This run uses the ASAP7 PDK with modified .lib files. The gates' delay, capacitance and power values were changed, so the results differ from those of the original ASAP7. The other PDK files (.lef, .gds, wire RC) are unchanged.

**src/rtl/clk_div_monitor_if.sv**
```systemverilog
// rtl/clk_div_monitor_if.sv - divided-clock input and measurement results of clk_div_monitor
interface clk_div_monitor_if #(
    parameter int CNT_WIDTH = 8
);
    logic                 i_div_clk;
    logic                 i_clr;
    logic [CNT_WIDTH-1:0] o_period;
    logic [CNT_WIDTH-1:0] o_high_time;
    logic                 o_period_valid;
    logic                 o_lock;
    logic                 o_err;
    logic                 o_timeout;

    modport master (
        output i_div_clk, i_clr,
        input  o_period, o_high_time, o_period_valid, o_lock, o_err, o_timeout
    );

    modport slave (
        input  i_div_clk, i_clr,
        output o_period, o_high_time, o_period_valid, o_lock, o_err, o_timeout
    );
endinterface

```
**src/rtl/clk_div_monitor.sv**
```systemverilog
// rtl/clk_div_monitor.sv - period/lock self-check of a divided clock; CLK_DIV_MON_DUTY_CHECK_EN adds high-time check
module clk_div_monitor #(
    parameter int EXP_RATIO  = 12,
    parameter int CNT_WIDTH  = 8,
    parameter int LOCK_COUNT = 4
) (
    input  logic            i_clk,
    input  logic            i_reset,
    clk_div_monitor_if.slave mon
);
    localparam logic [CNT_WIDTH-1:0] CNT_MAX = '1;
    localparam logic [CNT_WIDTH-1:0] CNT_ONE = CNT_WIDTH'(1);
    localparam logic [CNT_WIDTH-1:0] EXP_P   = CNT_WIDTH'(EXP_RATIO);
    localparam logic [3:0]           LOCK_N  = 4'(LOCK_COUNT);

    typedef enum logic [1:0] {IDLE, MEASURE, LOCKED} state_t;

    state_t               state;
    logic                 s1, s2, s3;
    logic                 rise;
    logic [CNT_WIDTH-1:0] pcnt;
    logic                 to_seen;
    logic                 timeout_evt;
    logic [3:0]           mcnt;
    logic                 match;
    logic [CNT_WIDTH-1:0] period_q;
    logic [CNT_WIDTH-1:0] high_q;
    logic                 valid_q, lock_q, err_q, timeout_q;

    assign rise = s2 & ~s3;
    // to_seen keeps a saturated counter from reporting the same stall every cycle
    assign timeout_evt = (pcnt == CNT_MAX) && !rise && !to_seen;

    always_ff @(posedge i_clk or posedge i_reset) begin
        if (i_reset) begin
            s1      <= 1'b0;
            s2      <= 1'b0;
            s3      <= 1'b0;
            pcnt    <= '0;
            to_seen <= 1'b0;
        end else begin
            s1 <= mon.i_div_clk;
            s2 <= s1;
            s3 <= s2;
            if (rise) begin
                pcnt    <= CNT_ONE;
                to_seen <= 1'b0;
            end else begin
                if (pcnt != CNT_MAX)
                    pcnt <= pcnt + CNT_ONE;
                if (timeout_evt)
                    to_seen <= 1'b1;
            end
        end
    end

`ifdef CLK_DIV_MON_DUTY_CHECK_EN
    logic                 fall;
    logic [CNT_WIDTH-1:0] hcnt;
    logic                 h_fresh;

    assign fall = ~s2 & s3;
    // a high time not refreshed since the last rise is stale and never matches
    assign match = (pcnt == EXP_P) && h_fresh && (high_q == (EXP_P >> 1));

    always_ff @(posedge i_clk or posedge i_reset) begin
        if (i_reset) begin
            hcnt    <= '0;
            high_q  <= '0;
            h_fresh <= 1'b0;
        end else begin
            if (rise) begin
                hcnt    <= CNT_ONE;
                h_fresh <= 1'b0;
            end else if (s2 && hcnt != CNT_MAX) begin
                hcnt <= hcnt + CNT_ONE;
            end
            if (fall) begin
                high_q  <= hcnt;
                h_fresh <= 1'b1;
            end
        end
    end
`else
    assign high_q = '0;
    assign match  = (pcnt == EXP_P);
`endif

    always_ff @(posedge i_clk or posedge i_reset) begin
        if (i_reset) begin
            state     <= IDLE;
            mcnt      <= '0;
            period_q  <= '0;
            valid_q   <= 1'b0;
            lock_q    <= 1'b0;
            err_q     <= 1'b0;
            timeout_q <= 1'b0;
        end else begin
            valid_q   <= 1'b0;
            timeout_q <= timeout_evt;
            if (mon.i_clr) begin
                state  <= IDLE;
                lock_q <= 1'b0;
                err_q  <= 1'b0;
                mcnt   <= '0;
            end else if (rise) begin
                case (state)
                    IDLE: state <= MEASURE;
                    MEASURE: begin
                        period_q <= pcnt;
                        valid_q  <= 1'b1;
                        if (match) begin
                            mcnt <= mcnt + 4'd1;
                            if (mcnt + 4'd1 == LOCK_N) begin
                                state  <= LOCKED;
                                lock_q <= 1'b1;
                            end
                        end else begin
                            mcnt <= '0;
                        end
                    end
                    LOCKED: begin
                        period_q <= pcnt;
                        valid_q  <= 1'b1;
                        if (!match) begin
                            lock_q <= 1'b0;
                            err_q  <= 1'b1;
                            mcnt   <= '0;
                            state  <= MEASURE;
                        end
                    end
                    default: state <= IDLE;
                endcase
            end else if (timeout_evt) begin
                if (state == LOCKED)
                    err_q <= 1'b1;
                lock_q <= 1'b0;
                mcnt   <= '0;
                state  <= IDLE;
            end
        end
    end

    assign mon.o_period       = period_q;
    assign mon.o_high_time    = high_q;
    assign mon.o_period_valid = valid_q;
    assign mon.o_lock         = lock_q;
    assign mon.o_err          = err_q;
    assign mon.o_timeout      = timeout_q;
endmodule

```
**src/flat_wrapper.sv**
```systemverilog
// flat-port wrapper written by rule: the top's interface ports become plain ports
module clk_div_monitor_flat 
#(
    parameter int EXP_RATIO  = 12,
    parameter int CNT_WIDTH  = 8,
    parameter int LOCK_COUNT = 4
)
  (i_clk, i_reset, mon_i_div_clk, mon_i_clr, mon_o_period, mon_o_high_time, mon_o_period_valid, mon_o_lock, mon_o_err, mon_o_timeout);
  clk_div_monitor_if #(.CNT_WIDTH(CNT_WIDTH)) mon_i ();
  input  logic i_clk;
  input  logic i_reset;
  input wire logic [$bits(mon_i.i_div_clk)-1:0] mon_i_div_clk;
  input wire logic [$bits(mon_i.i_clr)-1:0] mon_i_clr;
  output wire logic [$bits(mon_i.o_period)-1:0] mon_o_period;
  output wire logic [$bits(mon_i.o_high_time)-1:0] mon_o_high_time;
  output wire logic [$bits(mon_i.o_period_valid)-1:0] mon_o_period_valid;
  output wire logic [$bits(mon_i.o_lock)-1:0] mon_o_lock;
  output wire logic [$bits(mon_i.o_err)-1:0] mon_o_err;
  output wire logic [$bits(mon_i.o_timeout)-1:0] mon_o_timeout;
  assign mon_i.i_div_clk = mon_i_div_clk;
  assign mon_i.i_clr = mon_i_clr;
  assign mon_o_period = mon_i.o_period;
  assign mon_o_high_time = mon_i.o_high_time;
  assign mon_o_period_valid = mon_i.o_period_valid;
  assign mon_o_lock = mon_i.o_lock;
  assign mon_o_err = mon_i.o_err;
  assign mon_o_timeout = mon_i.o_timeout;
  clk_div_monitor #(.EXP_RATIO(EXP_RATIO), .CNT_WIDTH(CNT_WIDTH), .LOCK_COUNT(LOCK_COUNT)) u_core (.i_clk(i_clk), .i_reset(i_reset), .mon(mon_i));
endmodule
```
**config.mk**
```make
export PLATFORM = asap7
export DESIGN_NAME = clk_div_monitor_flat
export DESIGN_NICKNAME = d
export VERILOG_FILES = /design/src/rtl/clk_div_monitor_if.sv /design/src/rtl/clk_div_monitor.sv /design/src/flat_wrapper.sv
export SDC_FILE = /design/constraint.sdc
export NUM_CORES = 1
export LEC_CHECK = 0
export ABC_AREA = 0
export ABC_CLOCK_PERIOD_IN_PS = 225
export BUFFER_PORTS_ARGS = -buffer_cell BUFx2_ASAP7_75t_R
export CORE_MARGIN = 1
export CORE_UTILIZATION = 50
export CORNER = TC
export CTS_BUF_LIST = BUFx8_ASAP7_75t_R
export DETAILED_ROUTE_END_ITERATION = 8
export PLACE_DENSITY = 0.83
export SLEW_MARGIN = 20
export SYNTH_ARGS = -nofsm -noshare
export SYNTH_HDL_FRONTEND = slang
export SYNTH_SLANG_ARGS = --single-unit
export TC_NLDM_LIB_FILES = /design/modified/asap7sc7p5t_AO_RVT_TT_nldm_211120.lib /design/modified/asap7sc7p5t_INVBUF_RVT_TT_nldm_220122.lib /design/modified/asap7sc7p5t_OA_RVT_TT_nldm_211120.lib /design/modified/asap7sc7p5t_SIMPLE_RVT_TT_nldm_211120.lib /design/modified/asap7sc7p5t_SEQ_RVT_TT_nldm_220123.lib
```
**constraint.sdc**
```tcl
# times in ps, capacitances in fF
create_clock -name i_clk -period 225 [get_ports i_clk]
set_input_delay 45 -clock i_clk [delete_from_list [all_inputs] [get_ports i_clk]]
set_output_delay 45 -clock i_clk [all_outputs]
set_load 1 [all_outputs]
```
**asap7_excerpts/config.mk**
```make
# Some lines of asap7/config.mk
# The design's config.mk overrides what is set with ?=.
export DONT_USE_CELLS          = *x1p*_ASAP7* *xp*_ASAP7*
export DONT_USE_CELLS          += SDF* ICG*
export IO_PLACER_H             ?= M4
export IO_PLACER_V             ?= M5
export MIN_ROUTING_LAYER       ?= M2
export MIN_CLK_ROUTING_LAYER   ?= M4
export MAX_ROUTING_LAYER       ?= M7
```
**asap7_excerpts/tech.lef**
```lef
# Some lines of asap7/lef/asap7_tech_1x_201209.lef
LAYER M2
  TYPE ROUTING ;
  DIRECTION HORIZONTAL ;
  WIDTH 0.018 ;
  PITCH 0.045 0.036 ;
END M2
LAYER M3
  TYPE ROUTING ;
  DIRECTION VERTICAL ;
  PITCH 0.036 ;
  WIDTH 0.018 ;
END M3
LAYER M4
  TYPE ROUTING ;
  DIRECTION HORIZONTAL ;
  PITCH 0.048 ;
  WIDTH 0.024 ;
END M4
LAYER M5
  TYPE ROUTING ;
  DIRECTION VERTICAL ;
  PITCH 0.048 ;
  WIDTH 0.024 ;
END M5
LAYER M6
  TYPE ROUTING ;
  DIRECTION HORIZONTAL ;
  PITCH 0.064 ;
  WIDTH 0.032 ;
END M6
LAYER M7
  TYPE ROUTING ;
  DIRECTION VERTICAL ;
  PITCH 0.064 ;
  WIDTH 0.032 ;
  TYPE ROUTING ;
  DIRECTION VERTICAL ;
END M7
# Some lines of asap7/lef/asap7sc7p5t_28_R_1x_220121a.lef
SITE asap7sc7p5t
  CLASS CORE ;
  SIZE 0.054 BY 0.270 ;
END asap7sc7p5t
```
**asap7_excerpts/setRC.tcl**
```tcl
# Some lines of asap7/setRC.tcl
# kohm/um and fF/um, for estimates until the routed wires are extracted.
set_layer_rc -layer M2 -resistance 4.62311E-02 -capacitance 1.84542E-01
set_layer_rc -layer M3 -resistance 3.63251E-02 -capacitance 1.53955E-01
set_layer_rc -layer M4 -resistance 2.03083E-02 -capacitance 1.89434E-01
set_layer_rc -layer M5 -resistance 1.93005E-02 -capacitance 1.71593E-01
set_layer_rc -layer M6 -resistance 1.18619E-02 -capacitance 1.76146E-01
set_layer_rc -layer M7 -resistance 1.25311E-02 -capacitance 1.47030E-01
set_wire_rc -signal -resistance 3.23151E-02 -capacitance 1.73323E-01
set_wire_rc -clock -resistance 5.13971E-02 -capacitance 1.44549E-01
```
**asap7_excerpts/modified/cells.lib**
```liberty
/* modified .lib: these are not the original PDK's values */
/* An excerpt, not the whole library; the values are the modified ones that the flow read. It holds,
   for a selection of cell families, the type with the most instances after synthesis (run 1). It
   also covers part of the worst setup path after synthesis (run 1). Some of that path's arcs have
   their delay table, with only the index points near the path's slews and loads. Where several
   tables fit an arc's edges, the slowest sets its delay; tables that set no delay on this path are
   left out. The other tables are samples, cut to their first index points. Units and nominal
   conditions, the same in each file, are given once. Other cells, attributes and tables are
   omitted. */
/* /design/modified/asap7sc7p5t_AO_RVT_TT_nldm_211120.lib (modified) */
library (asap7sc7p5t_AO_RVT_TT_nldm_211120) {
  delay_model : table_lookup;
  capacitive_load_unit (1,ff);
  leakage_power_unit : "1pW";
  time_unit : "1ps";
  voltage_unit : "1V";
  nom_voltage : 0.7;
  lu_table_template (delay_template_7x7_x1) {
    variable_1 : input_net_transition;
    variable_2 : total_output_net_capacitance;
  }
  cell (AO21x1_ASAP7_75t_R) {
    area : 0.08748;
    leakage_power () {
      value : 54.5999;
    }
    pin (Y) {
      direction : output;
      function : "(A1 * A2) + (B)";
      max_capacitance : 46.08;
    }
    pin (A1) {
      direction : input;
      capacitance : 0.611627;
    }
    pin (A2) {
      direction : input;
      capacitance : 0.627022;
    }
    pin (B) {
      direction : input;
      capacitance : 0.627811;
    }
  }
  cell (AO32x1_ASAP7_75t_R) {
    area : 0.11664;
    pin (Y) {
      direction : output;
      function : "(A1 * A2 * A3) + (B1 * B2)";
      max_capacitance : 46.08;
      timing () {
        related_pin : "B1";
        timing_sense : positive_unate;
        timing_type : combinational;
        when : "(A1 * A2 * !A3 * B2)";
        cell_fall (delay_template_7x7_x1) {
          index_1 ("5, 10");
          index_2 ("0.72, 1.44");
          values ( \
            "19.6939, 22.0858", \
            "20.6825, 23.1524" \
          );
        }
      }
    }
    pin (A1) {
      direction : input;
      capacitance : 0.552639;
    }
    pin (A2) {
      direction : input;
      capacitance : 0.458559;
    }
    pin (A3) {
      direction : input;
      capacitance : 0.51186;
    }
    pin (B1) {
      direction : input;
      capacitance : 0.487356;
    }
    pin (B2) {
      direction : input;
      capacitance : 0.441246;
    }
  }
}
/* /design/modified/asap7sc7p5t_INVBUF_RVT_TT_nldm_220122.lib (modified) */
library (asap7sc7p5t_INVBUF_RVT_TT_nldm_211120) {
  lu_table_template (delay_template_7x7_x1) {
    variable_1 : input_net_transition;
    variable_2 : total_output_net_capacitance;
  }
  power_lut_template (power_template_7x7_x1) {
    variable_1 : input_transition_time;
    variable_2 : total_output_net_capacitance;
  }
  cell (BUFx2_ASAP7_75t_R) {
    area : 0.0729;
    leakage_power () {
      value : 64.1202;
    }
    pin (Y) {
      direction : output;
      function : "A";
      max_capacitance : 92.16;
    }
    pin (A) {
      direction : input;
      capacitance : 0.475508;
    }
  }
  cell (BUFx6f_ASAP7_75t_R) {
    area : 0.1458;
    pin (Y) {
      direction : output;
      function : "A";
      max_capacitance : 184.32;
      timing () {
        related_pin : "A";
        timing_sense : positive_unate;
        timing_type : combinational;
        cell_fall (delay_template_7x7_x1) {
          index_1 ("10, 20");
          index_2 ("5.76, 11.52, 23.04");
          values ( \
            "17.7432, 21.0962, 27.0783", \
            "20.8962, 24.2496, 30.2175" \
          );
        }
      }
    }
    pin (A) {
      direction : input;
      capacitance : 1.07055;
    }
  }
  cell (INVx1_ASAP7_75t_R) {
    area : 0.04374;
    leakage_power () {
      value : 33.7648;
    }
    pin (Y) {
      direction : output;
      function : "!A";
      max_capacitance : 46.08;
      timing () {
        related_pin : "A";
        timing_sense : negative_unate;
        timing_type : combinational;
        cell_rise (delay_template_7x7_x1) {
          index_1 ("5, 10");
          index_2 ("0.72, 1.44, 2.88");
          values ( \
            "3.93708, 5.60951, 8.87803", \
            "4.95864, 6.62106, 9.86835" \
          );
        }
      }
      internal_power () {
        related_pin : "A";
        rise_power (power_template_7x7_x1) {
          index_1 ("5, 10, 20");
          index_2 ("0.72, 1.44");
          values ( \
            "0.102124, 0.104796", \
            "0.0976391, 0.10016", \
            "0.0960666, 0.0976601" \
          );
        }
      }
    }
    pin (A) {
      direction : input;
      capacitance : 0.51454;
    }
  }
}
/* /design/modified/asap7sc7p5t_OA_RVT_TT_nldm_211120.lib (modified) */
library (asap7sc7p5t_OA_RVT_TT_nldm_211120) {
  lu_table_template (delay_template_7x7_x1) {
    variable_1 : input_net_transition;
    variable_2 : total_output_net_capacitance;
  }
  power_lut_template (power_template_7x7_x1) {
    variable_1 : input_transition_time;
    variable_2 : total_output_net_capacitance;
  }
  cell (OA21x2_ASAP7_75t_R) {
    area : 0.10206;
    leakage_power () {
      value : 83.5763;
    }
    pin (Y) {
      direction : output;
      function : "(A1 * B) + (A2 * B)";
      max_capacitance : 92.16;
      timing () {
        related_pin : "A1";
        timing_sense : positive_unate;
        timing_type : combinational;
        cell_rise (delay_template_7x7_x1) {
          index_1 ("5, 10, 20");
          index_2 ("1.44, 2.88, 5.76");
          values ( \
            "14.0934, 16.5575, 20.8344", \
            "15.1096, 17.572, 21.8436", \
            "17.3214, 19.7464, 24.0255" \
          );
        }
      }
      internal_power () {
        related_pin : "B";
        when : "(!A1 * A2)";
        rise_power (power_template_7x7_x1) {
          index_1 ("5, 10, 20");
          index_2 ("1.44, 2.88, 5.76");
          values ( \
            "0.118426, 0.124149, 0.129955", \
            "0.115901, 0.121452, 0.127406", \
            "0.113048, 0.115618, 0.122085" \
          );
        }
      }
    }
    pin (A1) {
      direction : input;
      capacitance : 0.626793;
    }
    pin (A2) {
      direction : input;
      capacitance : 0.660927;
    }
    pin (B) {
      direction : input;
      capacitance : 0.647099;
    }
  }
}
/* /design/modified/asap7sc7p5t_SIMPLE_RVT_TT_nldm_211120.lib (modified) */
library (asap7sc7p5t_SIMPLE_RVT_TT_nldm_211120) {
  lu_table_template (delay_template_7x7_x1) {
    variable_1 : input_net_transition;
    variable_2 : total_output_net_capacitance;
  }
  cell (AND2x2_ASAP7_75t_R) {
    area : 0.08748;
    leakage_power () {
      value : 64.408;
    }
    pin (Y) {
      direction : output;
      function : "(A * B)";
      max_capacitance : 92.16;
    }
    pin (A) {
      direction : input;
      capacitance : 0.410827;
    }
    pin (B) {
      direction : input;
      capacitance : 0.447374;
    }
  }
  cell (AND4x2_ASAP7_75t_R) {
    area : 0.11664;
    pin (Y) {
      direction : output;
      function : "(A * B * C * D)";
      max_capacitance : 92.16;
      timing () {
        related_pin : "B";
        timing_sense : positive_unate;
        timing_type : combinational;
        cell_rise (delay_template_7x7_x1) {
          index_1 ("5, 10, 20");
          index_2 ("2.88, 5.76, 11.52");
          values ( \
            "33.1482, 39.6832, 50.7623", \
            "34.0695, 40.6136, 51.6977", \
            "35.9553, 42.4782, 53.56" \
          );
        }
      }
    }
    pin (A) {
      direction : input;
      capacitance : 0.504987;
    }
    pin (B) {
      direction : input;
      capacitance : 0.468482;
    }
    pin (C) {
      direction : input;
      capacitance : 0.466381;
    }
    pin (D) {
      direction : input;
      capacitance : 0.480944;
    }
  }
  cell (NAND2x1_ASAP7_75t_R) {
    area : 0.08748;
    leakage_power () {
      value : 72.076;
    }
    pin (Y) {
      direction : output;
      function : "(!A) + (!B)";
      max_capacitance : 46.08;
      timing () {
        related_pin : "A";
        timing_sense : negative_unate;
        timing_type : combinational;
        cell_rise (delay_template_7x7_x1) {
          index_1 ("5, 10");
          index_2 ("0.72, 1.44, 2.88");
          values ( \
            "8.40545, 10.8065, 15.4895", \
            "9.79493, 12.2747, 16.9421" \
          );
        }
      }
    }
    pin (A) {
      direction : input;
      capacitance : 0.821852;
    }
    pin (B) {
      direction : input;
      capacitance : 0.821975;
    }
  }
  cell (NOR2x1_ASAP7_75t_R) {
    area : 0.08748;
    leakage_power () {
      value : 43.4933;
    }
    pin (Y) {
      direction : output;
      function : "(!A * !B)";
      max_capacitance : 46.08;
    }
    pin (A) {
      direction : input;
      capacitance : 1.23167;
    }
    pin (B) {
      direction : input;
      capacitance : 1.25113;
    }
  }
  cell (NOR3x2_ASAP7_75t_R) {
    area : 0.2916;
    pin (Y) {
      direction : output;
      function : "(!A * !B * !C)";
      max_capacitance : 92.16;
      timing () {
        related_pin : "C";
        timing_sense : negative_unate;
        timing_type : combinational;
        cell_fall (delay_template_7x7_x1) {
          index_1 ("20, 40");
          index_2 ("2.88, 5.76, 11.52");
          values ( \
            "17.8942, 22.3862, 31.2984", \
            "23.8042, 28.969, 37.9557" \
          );
        }
      }
    }
    pin (A) {
      direction : input;
      capacitance : 3.27531;
    }
    pin (B) {
      direction : input;
      capacitance : 3.20309;
    }
    pin (C) {
      direction : input;
      capacitance : 2.9548;
    }
  }
  cell (OR5x1_ASAP7_75t_R) {
    area : 0.11664;
    leakage_power () {
      value : 47.6297;
    }
    pin (Y) {
      direction : output;
      function : "(A) + (B) + (C) + (D) + (E)";
      max_capacitance : 46.08;
      timing () {
        related_pin : "A";
        timing_sense : positive_unate;
        timing_type : combinational;
        cell_rise (delay_template_7x7_x1) {
          index_1 ("5, 10");
          index_2 ("0.72, 1.44");
          values ( \
            "10.9173, 13.0535", \
            "12.0601, 14.1794" \
          );
        }
      }
    }
    pin (A) {
      direction : input;
      capacitance : 0.475328;
    }
    pin (B) {
      direction : input;
      capacitance : 0.432094;
    }
    pin (C) {
      direction : input;
      capacitance : 0.430566;
    }
    pin (D) {
      direction : input;
      capacitance : 0.431145;
    }
    pin (E) {
      direction : input;
      capacitance : 0.465468;
    }
  }
  cell (TIEHIx1_ASAP7_75t_R) {
    area : 0.04374;
    leakage_power () {
      value : 0.333197;
    }
    pin (H) {
      direction : output;
      function : "1";
    }
  }
  cell (XNOR2x2_ASAP7_75t_R) {
    area : 0.16038;
    leakage_power () {
      value : 158.48;
    }
    pin (Y) {
      direction : output;
      function : "(A * B) + (!A * !B)";
      max_capacitance : 92.16;
      timing () {
        related_pin : "A";
        timing_sense : positive_unate;
        timing_type : combinational;
        when : "B";
        cell_rise (delay_template_7x7_x1) {
          index_1 ("5, 10, 20");
          index_2 ("1.44, 2.88, 5.76");
          values ( \
            "16.5346, 19.3251, 24.1172", \
            "17.4064, 20.1965, 24.9896", \
            "19.1039, 21.8848, 26.66" \
          );
        }
      }
    }
    pin (A) {
      direction : input;
      capacitance : 1.11855;
    }
    pin (B) {
      direction : input;
      capacitance : 1.0814;
    }
  }
}
/* /design/modified/asap7sc7p5t_SEQ_RVT_TT_nldm_220123.lib (modified) */
library (asap7sc7p5t_SEQ_RVT_TT_nldm_220123) {
  lu_table_template (delay_template_7x7) {
    variable_1 : input_net_transition;
    variable_2 : total_output_net_capacitance;
  }
  power_lut_template (passive_power_template_7x1) {
    variable_1 : input_transition_time;
  }
  cell (DFFASRHQNx1_ASAP7_75t_R) {
    area : 0.37908;
    leakage_power () {
      value : 135.621;
    }
    pin (QN) {
      direction : output;
      function : "IQN";
      max_capacitance : 46.08;
      timing () {
        related_pin : "CLK";
        timing_sense : non_unate;
        timing_type : rising_edge;
        cell_fall (delay_template_7x7) {
          index_1 ("5, 10");
          index_2 ("0.72, 1.44");
          values ( \
            "29.2971, 32.5545", \
            "30.2556, 33.5204" \
          );
        }
      }
    }
    pin (CLK) {
      direction : input;
      capacitance : 0.467528;
      internal_power () {
        when : "(!D * !RESETN * !SETN * !QN)";
        rise_power (passive_power_template_7x1) {
          index_1 ("5, 10");
          values ( \
            "0.160208, 0.158465" \
          );
        }
      }
    }
    pin (D) {
      direction : input;
      capacitance : 0.567296;
    }
    pin (RESETN) {
      direction : input;
      capacitance : 0.747188;
    }
    pin (SETN) {
      direction : input;
      capacitance : 1.09024;
    }
    ff (IQN,IQNN) {
      clear : "!SETN";
      clocked_on : "CLK";
      next_state : "!D";
      preset : "!RESETN";
    }
  }
}
```
# results with the modified .lib
* Word level (Yosys, flattened, before mapping)
Cells that the tools add are included.
** Word-level totals
- Output and inout port bits :: 20
- Input bits :: 4
- Logic and storage cells :: 77
- Register bits after elaboration :: 30
** Cells by class
- Add/sub/neg operators :: 2
- Reductions and logical operators :: 14
- Eq/ne operators :: 13
- Bitwise operators :: 3
- Muxes and demuxes :: 33
** Operator list (count)
- $mux 4 :: 5
- $mux 1 :: 17
- $mux 8 :: 2
- $ne 4x4->1 const B :: 4
- $mux 2 :: 6
- $ne 3x3->1 const B :: 3
- $add 8x1->8 const B :: 1
- $eq 8x4->1 const B :: 1
- $eq 8x8->1 const B :: 1
- $ne 8x8->1 const B :: 1
- $pmux 4 s2 :: 1
- $reduce_and 4->1 :: 2
- $pmux 2 s3 :: 1
- $reduce_and 3->1 :: 2
- $reduce_and 5->1 :: 1
- $add 4x1->4 const B :: 1
- $eq 4x3->1 const B :: 1
- $reduce_bool 2->1 :: 2
- $reduce_bool 3->1 :: 1
- $eq 2x1->1 const B :: 1
- $eq 2x2->1 const B :: 1
- $logic_and 1x1->1 :: 2
- $logic_not 1->1 :: 2
- $logic_not 2->1 :: 1
- 4 further kinds :: 5

* Logic depth before layout (Yosys ltp)
Gate-level depths: netlist (run 1).
- Depth after elaboration :: 8
- Mapped depth :: 7
- Mapped depth without buffers :: 5

* Least setup slack after synthesis (run 1)
OpenSTA, ideal clock, no wires.
- Path kind :: reg-to-reg
- Start :: reg u_core.pcnt[0]
- End :: reg u_core.lock_q (netlist: u_core.mon.o_lock)
- Buffers on the path :: 1
- Arrival time :: 167.5 ps
- Data required time :: 220.4 ps
- Clock period less this slack :: 172.1 ps
- Slack :: 52.9 ps
- Library setup time :: 4.6 ps
- Cell stages (with the launch flop) :: 7
- Path through :: DFFASRHQNx1 > BUFx6f > NOR3x2 > AND4x2 > NOR3x2 > AO221x1 > AO32x1
** Between the ends
- Longest elaborated chain between the ends :: 5
- Elaborated cells on any way between the ends :: 8
- Those cells by class :: eq/ne: 4; reduce/logical: 4
** RTL lines
- start, declared :: RTL line clk_div_monitor.sv:21 : logic [CNT_WIDTH-1:0] pcnt;
- start signal, assigned :: RTL line clk_div_monitor.sv:50 : pcnt <= pcnt + CNT_ONE;
- $eq 8x8->1 :: RTL line clk_div_monitor.sv:32 : assign timeout_evt = (pcnt == CNT_MAX) && !rise && !to_seen;
- $logic_and 1x1->1 (2 in a row) :: RTL line clk_div_monitor.sv:32
- $reduce_bool 3->1 (no line)
- $reduce_and 5->1 (no line) (*)
- end signal, assigned :: RTL line clk_div_monitor.sv:95 : lock_q <= 1'b0;
- end signal, assigned :: RTL line clk_div_monitor.sv:103 : lock_q <= 1'b0;
- end signal, assigned :: RTL line clk_div_monitor.sv:116 : lock_q <= 1'b1;
- end, declared :: RTL line clk_div_monitor.sv:28 : logic valid_q, lock_q, err_q, timeout_q;
Every way passes the cells marked *; elsewhere a longest branch is shown, timed or not.
A chain may end at the register's enable or synchronous reset.

* Worst setup path after layout (run 1)
- Start :: reg u_core.pcnt[0]
- End :: reg u_core.mcnt[1]
** Between the ends
- Longest elaborated chain between the ends :: 5
- Elaborated cells on any way between the ends :: 11
- Those cells by class :: eq/ne: 3; mux: 4; reduce/logical: 4
** RTL lines
- $eq 8x4->1 / $eq 8x8->1 (equally long branches) :: RTL line clk_div_monitor.sv:86, clk_div_monitor.sv:32
- $mux 4 / $logic_and 1x1->1 (equally long branches) :: RTL line clk_div_monitor.sv:112, clk_div_monitor.sv:32
- $pmux 4 s2 / $logic_and 1x1->1 (equally long branches) :: RTL line clk_div_monitor.sv:107, clk_div_monitor.sv:32
- $mux 4 / $reduce_bool 3->1 (equally long branches)
- $mux 4 / $reduce_and 3->1 (equally long branches)
- end signal, assigned :: RTL line clk_div_monitor.sv:113 : mcnt <= mcnt + 4'd1;
- end, declared :: RTL line clk_div_monitor.sv:24 : logic [3:0] mcnt;
Several ways; a longest one is shown, not always the timed one.

* Use of the excerpt's cells after synthesis (run 1)
** Instances and area
- DFFASRHQNx1 :: count 30, area 11.372 um^2
- INVx1 :: count 30, area 1.312 um^2
- OA21x2 :: count 15, area 1.531 um^2
- NAND2x1 :: count 12, area 1.050 um^2
- AO21x1 :: count 9, area 0.787 um^2
- AND2x2 :: count 8, area 0.700 um^2
- BUFx2 :: count 8, area 0.583 um^2
- NOR2x1 :: count 5, area 0.437 um^2
- OR5x1 :: count 4, area 0.467 um^2
- XNOR2x2 :: count 3, area 0.481 um^2
- NOR3x2 :: count 2, area 0.583 um^2
- BUFx6f :: count 2, area 0.292 um^2
- AND4x2 :: count 1, area 0.117 um^2
- AO32x1 :: count 1, area 0.117 um^2
- TIEHIx1 :: count 1, area 0.044 um^2
- types not in the excerpt (16) :: count 37, area 4.184 um^2
- total :: count 168, area 24.057 um^2

* Worst setup path after synthesis (run 1), arc by arc
OpenSTA, ideal clock, no wires.
** Start of the path
- Path kind :: reg-to-reg
- Launch clock arrival :: 0.0 ps
** Arcs
- DFFASRHQNx1 :: pins CLK->QN, edges rise->fall, input slew 0.0 ps, fanout 1, load 1.07 fF, arc delay 29.9 ps
- BUFx6f :: pins A->Y, edges fall->fall, input slew 13.7 ps, fanout 8, load 7.14 fF, arc delay 19.7 ps
- NOR3x2 :: pins C->Y, edges fall->rise, input slew 11.4 ps, fanout 4, load 2.47 fF, arc delay 14.7 ps
- AND4x2 :: pins B->Y, edges rise->rise, input slew 18.1 ps, fanout 2, load 3.64 fF, arc delay 37.3 ps
- NOR3x2 :: pins C->Y, edges rise->fall, input slew 22.7 ps, fanout 8, load 5.38 fF, arc delay 22.7 ps
- AO221x1 :: pins C->Y, edges fall->fall, input slew 27.7 ps, fanout 1, load 0.49 fF, arc delay 23.6 ps
- AO32x1 :: pins B1->Y, edges fall->fall, input slew 7.5 ps, fanout 1, load 0.56 fF, arc delay 19.7 ps
** At the end point
- Arrival time :: 167.5 ps
- Data required time :: 220.4 ps
- Slack :: 52.9 ps

# results with the modified .lib
==> results.json, run 1 <==
{
  "status": "complete, no violations",
  "finClkSkew_ps": 1.58,
  "hold_viol": 0,
  "cts_buffers": 5,
  "fin_ws_ps": 35.0,
  "r2r_slack_ps": 35,
  "vias": 1561,
  "grt_setup_unrepaired": "no",
  "criticalPathCategory": "flip-flop to flip-flop",
  "clockBufferDepth": 2,
  "routed_wl_microns": 366,
  "synthToLayoutAreaGrowth_pct": 15.0,
  "die_y_microns": 8.94,
  "cap_viol_max_count": 0,
  "cts_tree": "done",
  "startpoint_type": "flip-flop",
  "cp.required_ps": 255,
  "die_width_microns": 8.94,
  "min-delay-path-class": "input pin to flip-flop",
  "cts-htree-levels": 2,
  "synth_cell_types": 31,
  "grt_pass1_wl_microns": 613,
  "grt_overflow": 0,
  "antenna_cells": 0,
  "grt_usage": 0.0609,
  "crit_arrival_ps": 220,
  "ioPinCount": 24,
  "place.gp.congestion": 0.509,
  "report.final.slew_viol_count": 0,
  "m4_wirelength_microns": 34,
  "vdd_drop_max_mv": 2.95,
  "cp_max_fo": 8,
  "clk_latency_ps": 40,
  "postPlaceCellArea_sq_um": 26.6,
  "port_buffers": 15,
  "grt_pass1_vias": 1427,
  "fill_cells": 259,
  "p_leak_nw": 9.02,
  "cts_resized": 0,
  "postCtsSetupBuffers": 0,
  "yosysTopAreaCellShare": 0.473,
  "synth_area_leaders": "DFFASRHQNx1, OA21x2, INVx1",
  "ant_nets": 0,
  "remaining_drc_errors": 0,
  "powerDensity_nw_per_um2": 11000,
  "fin_nets": 213,
  "start_util": 0.520,
  "drive_above_1_share": 0.252,
  "wl_per_cell_microns": 1.41,
  "clkSinkCount": 30,
  "syn_inst": 168,
  "endpoint_kind": "flip-flop",
  "async_flop_share": 1.00,
  "synth_top_cells_by_count": "DFFASRHQNx1, INVx1, OA21x2",
  "tightest_slew_ps": 142,
  "yosysSeqAreaShare": 0.473,
  "setup_viol": 0,
  "dr.pass1.iters": 4,
  "drtIter0Drc": 33,
  "syn-cell-area_sq_um": 24.1,
  "ctsHoldBuffers": 0,
  "dieArea_sq_um": 79.9,
  "fmax_mhz": 5260,
  "tns_ps": 0,
  "clk_pin_slew_worst_paths_ps": 12,
  "wl_m2_microns": 134,
  "post-synth-top-area-cell": "DFFASRHQNx1",
  "postLayoutCellArea_sq_um": 27.7,
  "timing.final.crit_share": 0.844,
  "ys_seq_elements": 30,
  "fp-row-count": 25,
  "maxSlewHeadroom": 0.555,
  "vias_per_cell": 6.00,
  "grt_max_degree": 31,
  "detailed_place_hpwl_microns": 271,
  "place_ws_ps": 33.4,
  "core_sq_um": 46.3,
  "yosys_warnings": 1,
  "synth.avg_cell_area_sq_um": 0.143,
  "synth-main-ff-cell": "DFFASRHQNx1",
  "whs_ps": 10.4,
  "wl_m3_microns": 178,
  "period_needed_ps": 190,
  "clockRootBuffer": "BUFx8"
}
==> area by class of cell <==
class                      count  area, sq um  share of cell area
sequential                    30         11.4               0.411
inverter                      30         1.31              0.0474
clock buffer                   5        0.875              0.0316
timing repair buffer          15         1.09              0.0395
clock inverter                 3        0.175             0.00633
multi-input combinational     89         9.71               0.351
tie                           38         1.66              0.0601
tap                           50         1.46              0.0527
==> flip-flops by register name, indices dropped and copies added (netlist names) <==
name / flops
u_core.s1: 1
u_core.mon.o_timeout: 1
u_core.to_seen: 1
u_core.mon.o_lock: 1
u_core.mcnt: 4
u_core.mon.o_period_valid: 1
u_core.mon.o_err: 1
u_core.pcnt: 8
u_core.mon.o_period: 8
u_core.state: 2
u_core.s3: 1
u_core.s2: 1
==> worst max-delay path, stage by stage (launching register included) <==
cell         delay [ps]
DFFASRHQNx1          50
NOR3x2               21
AND4x2               39
NOR3x2               25
AOI211x1             22
AO22x1               20
==> stage by stage <==
stage,power (mW),utilization,std cells
global placement,0.199,0.575,252
global route,0.319,0.597,260
floorplan,0.188,-,204
CTS,0.307,0.597,260
finish,0.304,0.597,260
detailed placement,0.200,0.575,252
==> routing by layer <==
metal  GRT usage  up-vias  part of all wire
M5        0.0269        0             0.049
M6             0        0                 0
M7             0        -                 0
M2         0.129      861              0.37
M1             -      590                 -
M3         0.117       87              0.49
M4        0.0268       23             0.093
==> placed cells by master, fill, tap and decap left out, drive strengths merged, types with 5 or more instances in the layout <==
master,instances
AND2,8
AND4,5
AO21,9
BUF,20
DFFASRHQN,30
INV,33
NAND2,12
NOR2,5
OA21,15
TIEHI,30
TIELO,8
==> power breakdown <==
group	switching, mW	internal (mW)	leakage (nW)
combinational	0.0487	0.0366	6.12
clock	0.0553	0.0505	0.662
sequential	0.0241	0.0891	2.23
total	0.128	0.176	9.02
==> path summary, 6_finish.rpt <==
path                       depth (start not counted)                     end            from
max                                                5          u_core.mcnt[1]  u_core.pcnt[0]
min                                                1               u_core.s1   mon_i_div_clk
max reg2reg                                        5          u_core.mcnt[1]  u_core.pcnt[0]
min reg2reg                                        1               u_core.s2       u_core.s1
max in group asynchronous                          2  u_core.mon.o_period[2]         i_reset
min in group asynchronous                          2          u_core.mcnt[0]         i_reset
==> logic make-up (layout without fill, tap and decap cells) <==
group / count (synthesis) / count (layout) / synth area share
AO/OA/AOI/OAI: 38 / 38 / 0.178
XOR/XNOR: 3 / 3 / 0.0200
buffers and inverters: 47 / 53 / 0.120
flip-flops: 30 / 30 / 0.473
other: 2 / 38 / 0.00364
AND/OR/NAND/NOR: 48 / 48 / 0.205
Power figures use the tool's default switching activity.
==> inputs of run 2 (changes only) <==
--- a/config.mk
+++ b/config.mk
@@ -6,7 +6,7 @@
 export NUM_CORES = 1
 export LEC_CHECK = 0
 export ABC_AREA = 0
-export ABC_CLOCK_PERIOD_IN_PS = 225
+export ABC_CLOCK_PERIOD_IN_PS = 190
 export BUFFER_PORTS_ARGS = -buffer_cell BUFx2_ASAP7_75t_R
 export CORE_MARGIN = 1
 export CORE_UTILIZATION = 50
==> constraint.sdc (replaced) <==
# times in ps, capacitances in fF
create_clock -name i_clk -period 190 [get_ports i_clk]
set_input_delay 38 -clock i_clk [delete_from_list [all_inputs] [get_ports i_clk]]
set_output_delay 38 -clock i_clk [all_outputs]
set_load 1 [all_outputs]
# results with the modified .lib
==> results.json, run 2 (synthesis gave the netlist of run 1 again) <==
{
  "gr-usage-m4": 0.0252,
  "hold_viol": 0,
  "cp.required_ps": 220,
  "cp_max_fo": 8,
  "dieArea_sq_um": 79.9,
  "core_sq_um": 46.3,
  "criticalPathCategory": "flip-flop to flip-flop",
  "tns_ps": 0,
  "fmax_mhz": 5450,
  "clockRootBuffer": "BUFx8",
  "grtUsagem2": 0.124,
  "start_util": 0.520,
  "startpoint_type": "flip-flop",
  "finalNonFillerCells": 267,
  "drive_above_1_share": 0.276,
  "timing.final.crit_share": 0.966,
  "fin_ws_ps": 6.41,
  "finClkSkew_ps": 1.68,
  "crit_arrival_ps": 213,
  "grtUsagem3": 0.125,
  "cp.buffers_inverters": 0,
  "ant_nets": 0,
  "whs_path_depth": 1,
  "cp_num_cells": 5,
  "vdd_drop_max_mv": 2.72,
  "port_buffers": 15,
  "routed_wl_microns": 366,
  "wl_per_cell_microns": 1.37,
  "cts_buffers": 5,
  "die_y_microns": 8.94,
  "grt_pass1_wl_microns": 616,
  "cts-htree-levels": 2,
  "slowest_stage": "DFFASRHQNx1",
  "clkSinkCount": 30,
  "antenna_cells": 0,
  "cts_resized": 0,
  "clk_pin_slew_worst_paths_ps": 12,
  "remaining_drc_errors": 0,
  "worstPathCellList": "NOR3x2 > AND4x2 > NOR3x2 > AOI211x1 > AO22x1",
  "reg2regPathDepth": 5,
  "die_width_microns": 8.94,
  "synthToLayoutAreaGrowth_pct": 17.5,
  "p_leak_nw": 9.42,
  "whs_ps": 3.48,
  "min-delay-path-class": "input pin to flip-flop",
  "grt_overflow": 0,
  "grt_max_degree": 31,
  "cpMostUsedCell": "NOR3x2",
  "grt_setup_unrepaired": "no",
  "report.final.slew_viol_count": 0,
  "status": "complete, no violations",
  "busiest_layer": "M3",
  "final_common_cell": "INVx1",
  "setup_viol": 0,
  "totalPowerFinal_uw": 367,
  "maxSlewHeadroom": 0.750,
  "max_stage_delay_ps": 50,
  "layout_common_cells": "INVx1, DFFASRHQNx1, TIEHIx1, OA21x2, BUFx2",
  "clk_latency_ps": 40,
  "period_needed_ps": 184,
  "dr.pass1.iters": 4,
  "vias_per_cell": 5.77,
  "fin_nets": 220,
  "cap_viol_max_count": 0,
  "clockBufferDepth": 2,
  "place.gp.congestion": 0.497,
  "ioPinCount": 24,
  "tightest_slew_ps": 79.9,
  "cp_top_family": "simple AND/OR/NAND/NOR gates",
  "powerDensity_nw_per_um2": 13000,
  "fp-row-count": 25,
  "cts_tree": "done",
  "place_ws_ps": 7.61,
  "grt_usage": 0.0607,
  "detailed_place_hpwl_microns": 283,
  "vias": 1540,
  "grt_pass1_vias": 1461,
  "drtIter0Drc": 29,
  "place_inst": 256,
  "endpoint_kind": "flip-flop"
}
[run 2: changes by cell type in the layout (fill, tap and decap cells not counted)]
cell / previous run / this run
BUFx3: 0 / 7
[run 2: per-layer routing]
layer	routed length [microns]	part of all wire	vias to the layer above
M2	132	0.36	835
M5	15	0.041	0
M1	-	-	604
M4	30	0.082	24
M6	0	0	0
M3	187	0.51	77
M7	0	0	-
[run 2: layout make-up]
class	count	area (sq um)
Clock buffer	5	0.875
Clock inverter	3	0.175
Fill cell	257	18.0
Inverter	30	1.31
Multi-Input combinational cell	89	9.71
Sequential cell	30	11.4
Tap cell	50	1.46
Tie cell	38	1.66
Timing Repair Buffer	22	1.71
[run 2: through the flow]
step | area (sq um) | utilization
floorplan | 25.6 | -
global placement | 27.0 | 0.582
detailed placement | 27.0 | 0.582
CTS | 28.0 | 0.605
global route | 28.3 | 0.611
finish | 28.3 | 0.611
[run 2: worst paths after layout]
check	slack (ps)	from	endpoint
min in group asynchronous	36	i_reset	u_core.mon.o_period[6]
max	6	u_core.pcnt[1]	u_core.mcnt[3]
min	3	mon_i_div_clk	u_core.s1
max reg2reg	6	u_core.pcnt[1]	u_core.mcnt[3]
min reg2reg	25	u_core.s1	u_core.s2
max in group asynchronous	137	i_reset	u_core.mon.o_period[0]
[run 2: repair_timing]
action | 4_1_cts | 5_1_grt
setup buffers | 0 | 3
endpoints found under the setup margin | 0 | 3
hold buffers | 0 | 0
[run 2: power by group]
group / total [mW] / internal [mW] / switching (mW) / leakage [nW]
Combinational: 0.112 / 0.0491 / 0.0627 / 6.53
Sequential: 0.132 / 0.106 / 0.0261 / 2.23
Clock: 0.124 / 0.0598 / 0.0637 / 0.662
==> inputs of run 3 (changes only) <==
--- a/config.mk
+++ b/config.mk
@@ -13,7 +13,7 @@
 export CORNER = TC
 export CTS_BUF_LIST = BUFx8_ASAP7_75t_R
 export DETAILED_ROUTE_END_ITERATION = 8
-export PLACE_DENSITY = 0.83
+export PLACE_DENSITY = 0.72
 export SLEW_MARGIN = 20
 export SYNTH_ARGS = -nofsm -noshare
 export SYNTH_HDL_FRONTEND = slang
# results with the modified .lib
==> results.json, run 3 (synthesis gave the netlist of run 1 again) <==
{
  "fmax_mhz": 5470,
  "port_buffers": 15,
  "crit_arrival_ps": 213,
  "status": "complete, no violations",
  "fin_nets": 220,
  "vias": 1567,
  "ioPinCount": 24,
  "fill_cells": 245,
  "whs_ps": 3.63,
  "tightest_slew_ps": 80.9,
  "grt_pass1_vias": 1425,
  "antenna_cells": 0,
  "postPlaceCellArea_sq_um": 27.0,
  "cts_buffers": 5,
  "cts-htree-levels": 2,
  "totalPowerFinal_uw": 366,
  "ant_nets": 0,
  "drtIter0Drc": 32,
  "place_ws_ps": 5.90,
  "layout_common_cells": "INVx1, DFFASRHQNx1, TIEHIx1, OA21x2, BUFx2",
  "clkSinkCount": 30,
  "start_util": 0.520,
  "grt_setup_unrepaired": "no",
  "synthToLayoutAreaGrowth_pct": 17.6,
  "grt_pass1_wl_microns": 652,
  "fp-row-count": 25,
  "startpoint_type": "flip-flop",
  "clockRootBuffer": "BUFx8",
  "detailed_place_hpwl_microns": 303,
  "drive_above_1_share": 0.286,
  "setup_viol": 0,
  "criticalPathCategory": "flip-flop to flip-flop",
  "place.gp.congestion": 0.504,
  "die_width_microns": 8.94,
  "clockBufferDepth": 2,
  "dieArea_sq_um": 79.9,
  "min-delay-path-class": "input pin to flip-flop",
  "wl_per_cell_microns": 1.47,
  "timing.final.crit_share": 0.962,
  "cap_viol_max_count": 0,
  "vdd_drop_max_mv": 3.40,
  "grt_overflow": 0,
  "cp_max_fo": 6,
  "multi_input_area_sq_um": 9.72,
  "final_util": 0.611,
  "cp.required_ps": 220,
  "grt_max_degree": 31,
  "seq_area_sq_um": 11.4,
  "tns_ps": 0,
  "endpoint_kind": "flip-flop",
  "place_inst": 256,
  "hold_viol": 0,
  "dr.pass1.iters": 3,
  "clk_latency_ps": 41,
  "postLayoutCellArea_sq_um": 28.3,
  "grt_usage": 0.0649,
  "fin_ws_ps": 7.13,
  "finalNonFillerCells": 267,
  "p_leak_nw": 9.44,
  "core_sq_um": 46.3,
  "die_y_microns": 8.94,
  "clk_pin_slew_worst_paths_ps": 12,
  "report.final.slew_viol_count": 0,
  "powerDensity_nw_per_um2": 12900,
  "remaining_drc_errors": 0,
  "routed_wl_microns": 392,
  "maxSlewHeadroom": 0.747,
  "period_needed_ps": 183,
  "vias_per_cell": 5.87,
  "cts_tree": "done",
  "finClkSkew_ps": 1.84
}
run 3: power breakdown:
group | internal (mW) | leakage [nW] | switching (mW) | total, mW
Sequential | 0.106 | 2.23 | 0.0262 | 0.132
Combinational | 0.0480 | 6.55 | 0.0634 | 0.111
Clock | 0.0594 | 0.662 | 0.0637 | 0.123
run 3: what timing repair did:
| item | in CTS | in global routing |
|---|---|---|
| hold buffers | 0 | 0 |
| hold endpoints to repair | 0 | 0 |
| gates resized for setup | 0 | 1 |
| setup buffers | 0 | 3 |
| endpoints found under the setup margin | 0 | 5 |
run 3: final cells by class:
type | instances | area share
flip-flops and latches | 30 | 0.402
multi-input cells | 89 | 0.344
repair buffers | 22 | 0.0603
tie cells | 38 | 0.0588
well taps | 50 | 0.0515
inverters | 30 | 0.0464
clock buffers | 5 | 0.0309
clock inverters | 3 | 0.00619
run 3: path summary, 6_finish.rpt:
| kind | slack [ps] | to | start | depth (start not counted) |
|---|---|---|---|---|
| max | 7 | u_core.mcnt[2] | u_core.pcnt[1] | 6 |
| min | 4 | u_core.s1 | mon_i_div_clk | 1 |
| max reg2reg | 7 | u_core.mcnt[2] | u_core.pcnt[1] | 6 |
| min reg2reg | 26 | u_core.s2 | u_core.s1 | 1 |
| max in group asynchronous | 137 | u_core.pcnt[3] | i_reset | 3 |
| min in group asynchronous | 36 | u_core.mon.o_period[7] | i_reset | 3 |
run 3: worst max-delay path, stage by stage, from the launching register on:
cell and delay [ps]:
DFFASRHQNx1 47, BUFx3 23, NAND2x1 9, OR3x1 23
OR5x1 33, AOI211x1 17, AO22x1 19
run 3: layer usage:
metal / part of all wire / routed length [microns] / vias up / GRT usage
M7: 0 / 0 / - / 0
M6: 0 / 0 / 0 / 0
M5: 0.031 / 12 / 0 / 0.0231
M4: 0.082 / 32 / 22 / 0.0283
M3: 0.51 / 199 / 82 / 0.129
M2: 0.38 / 148 / 859 / 0.138
M1: - / - / 604 / -
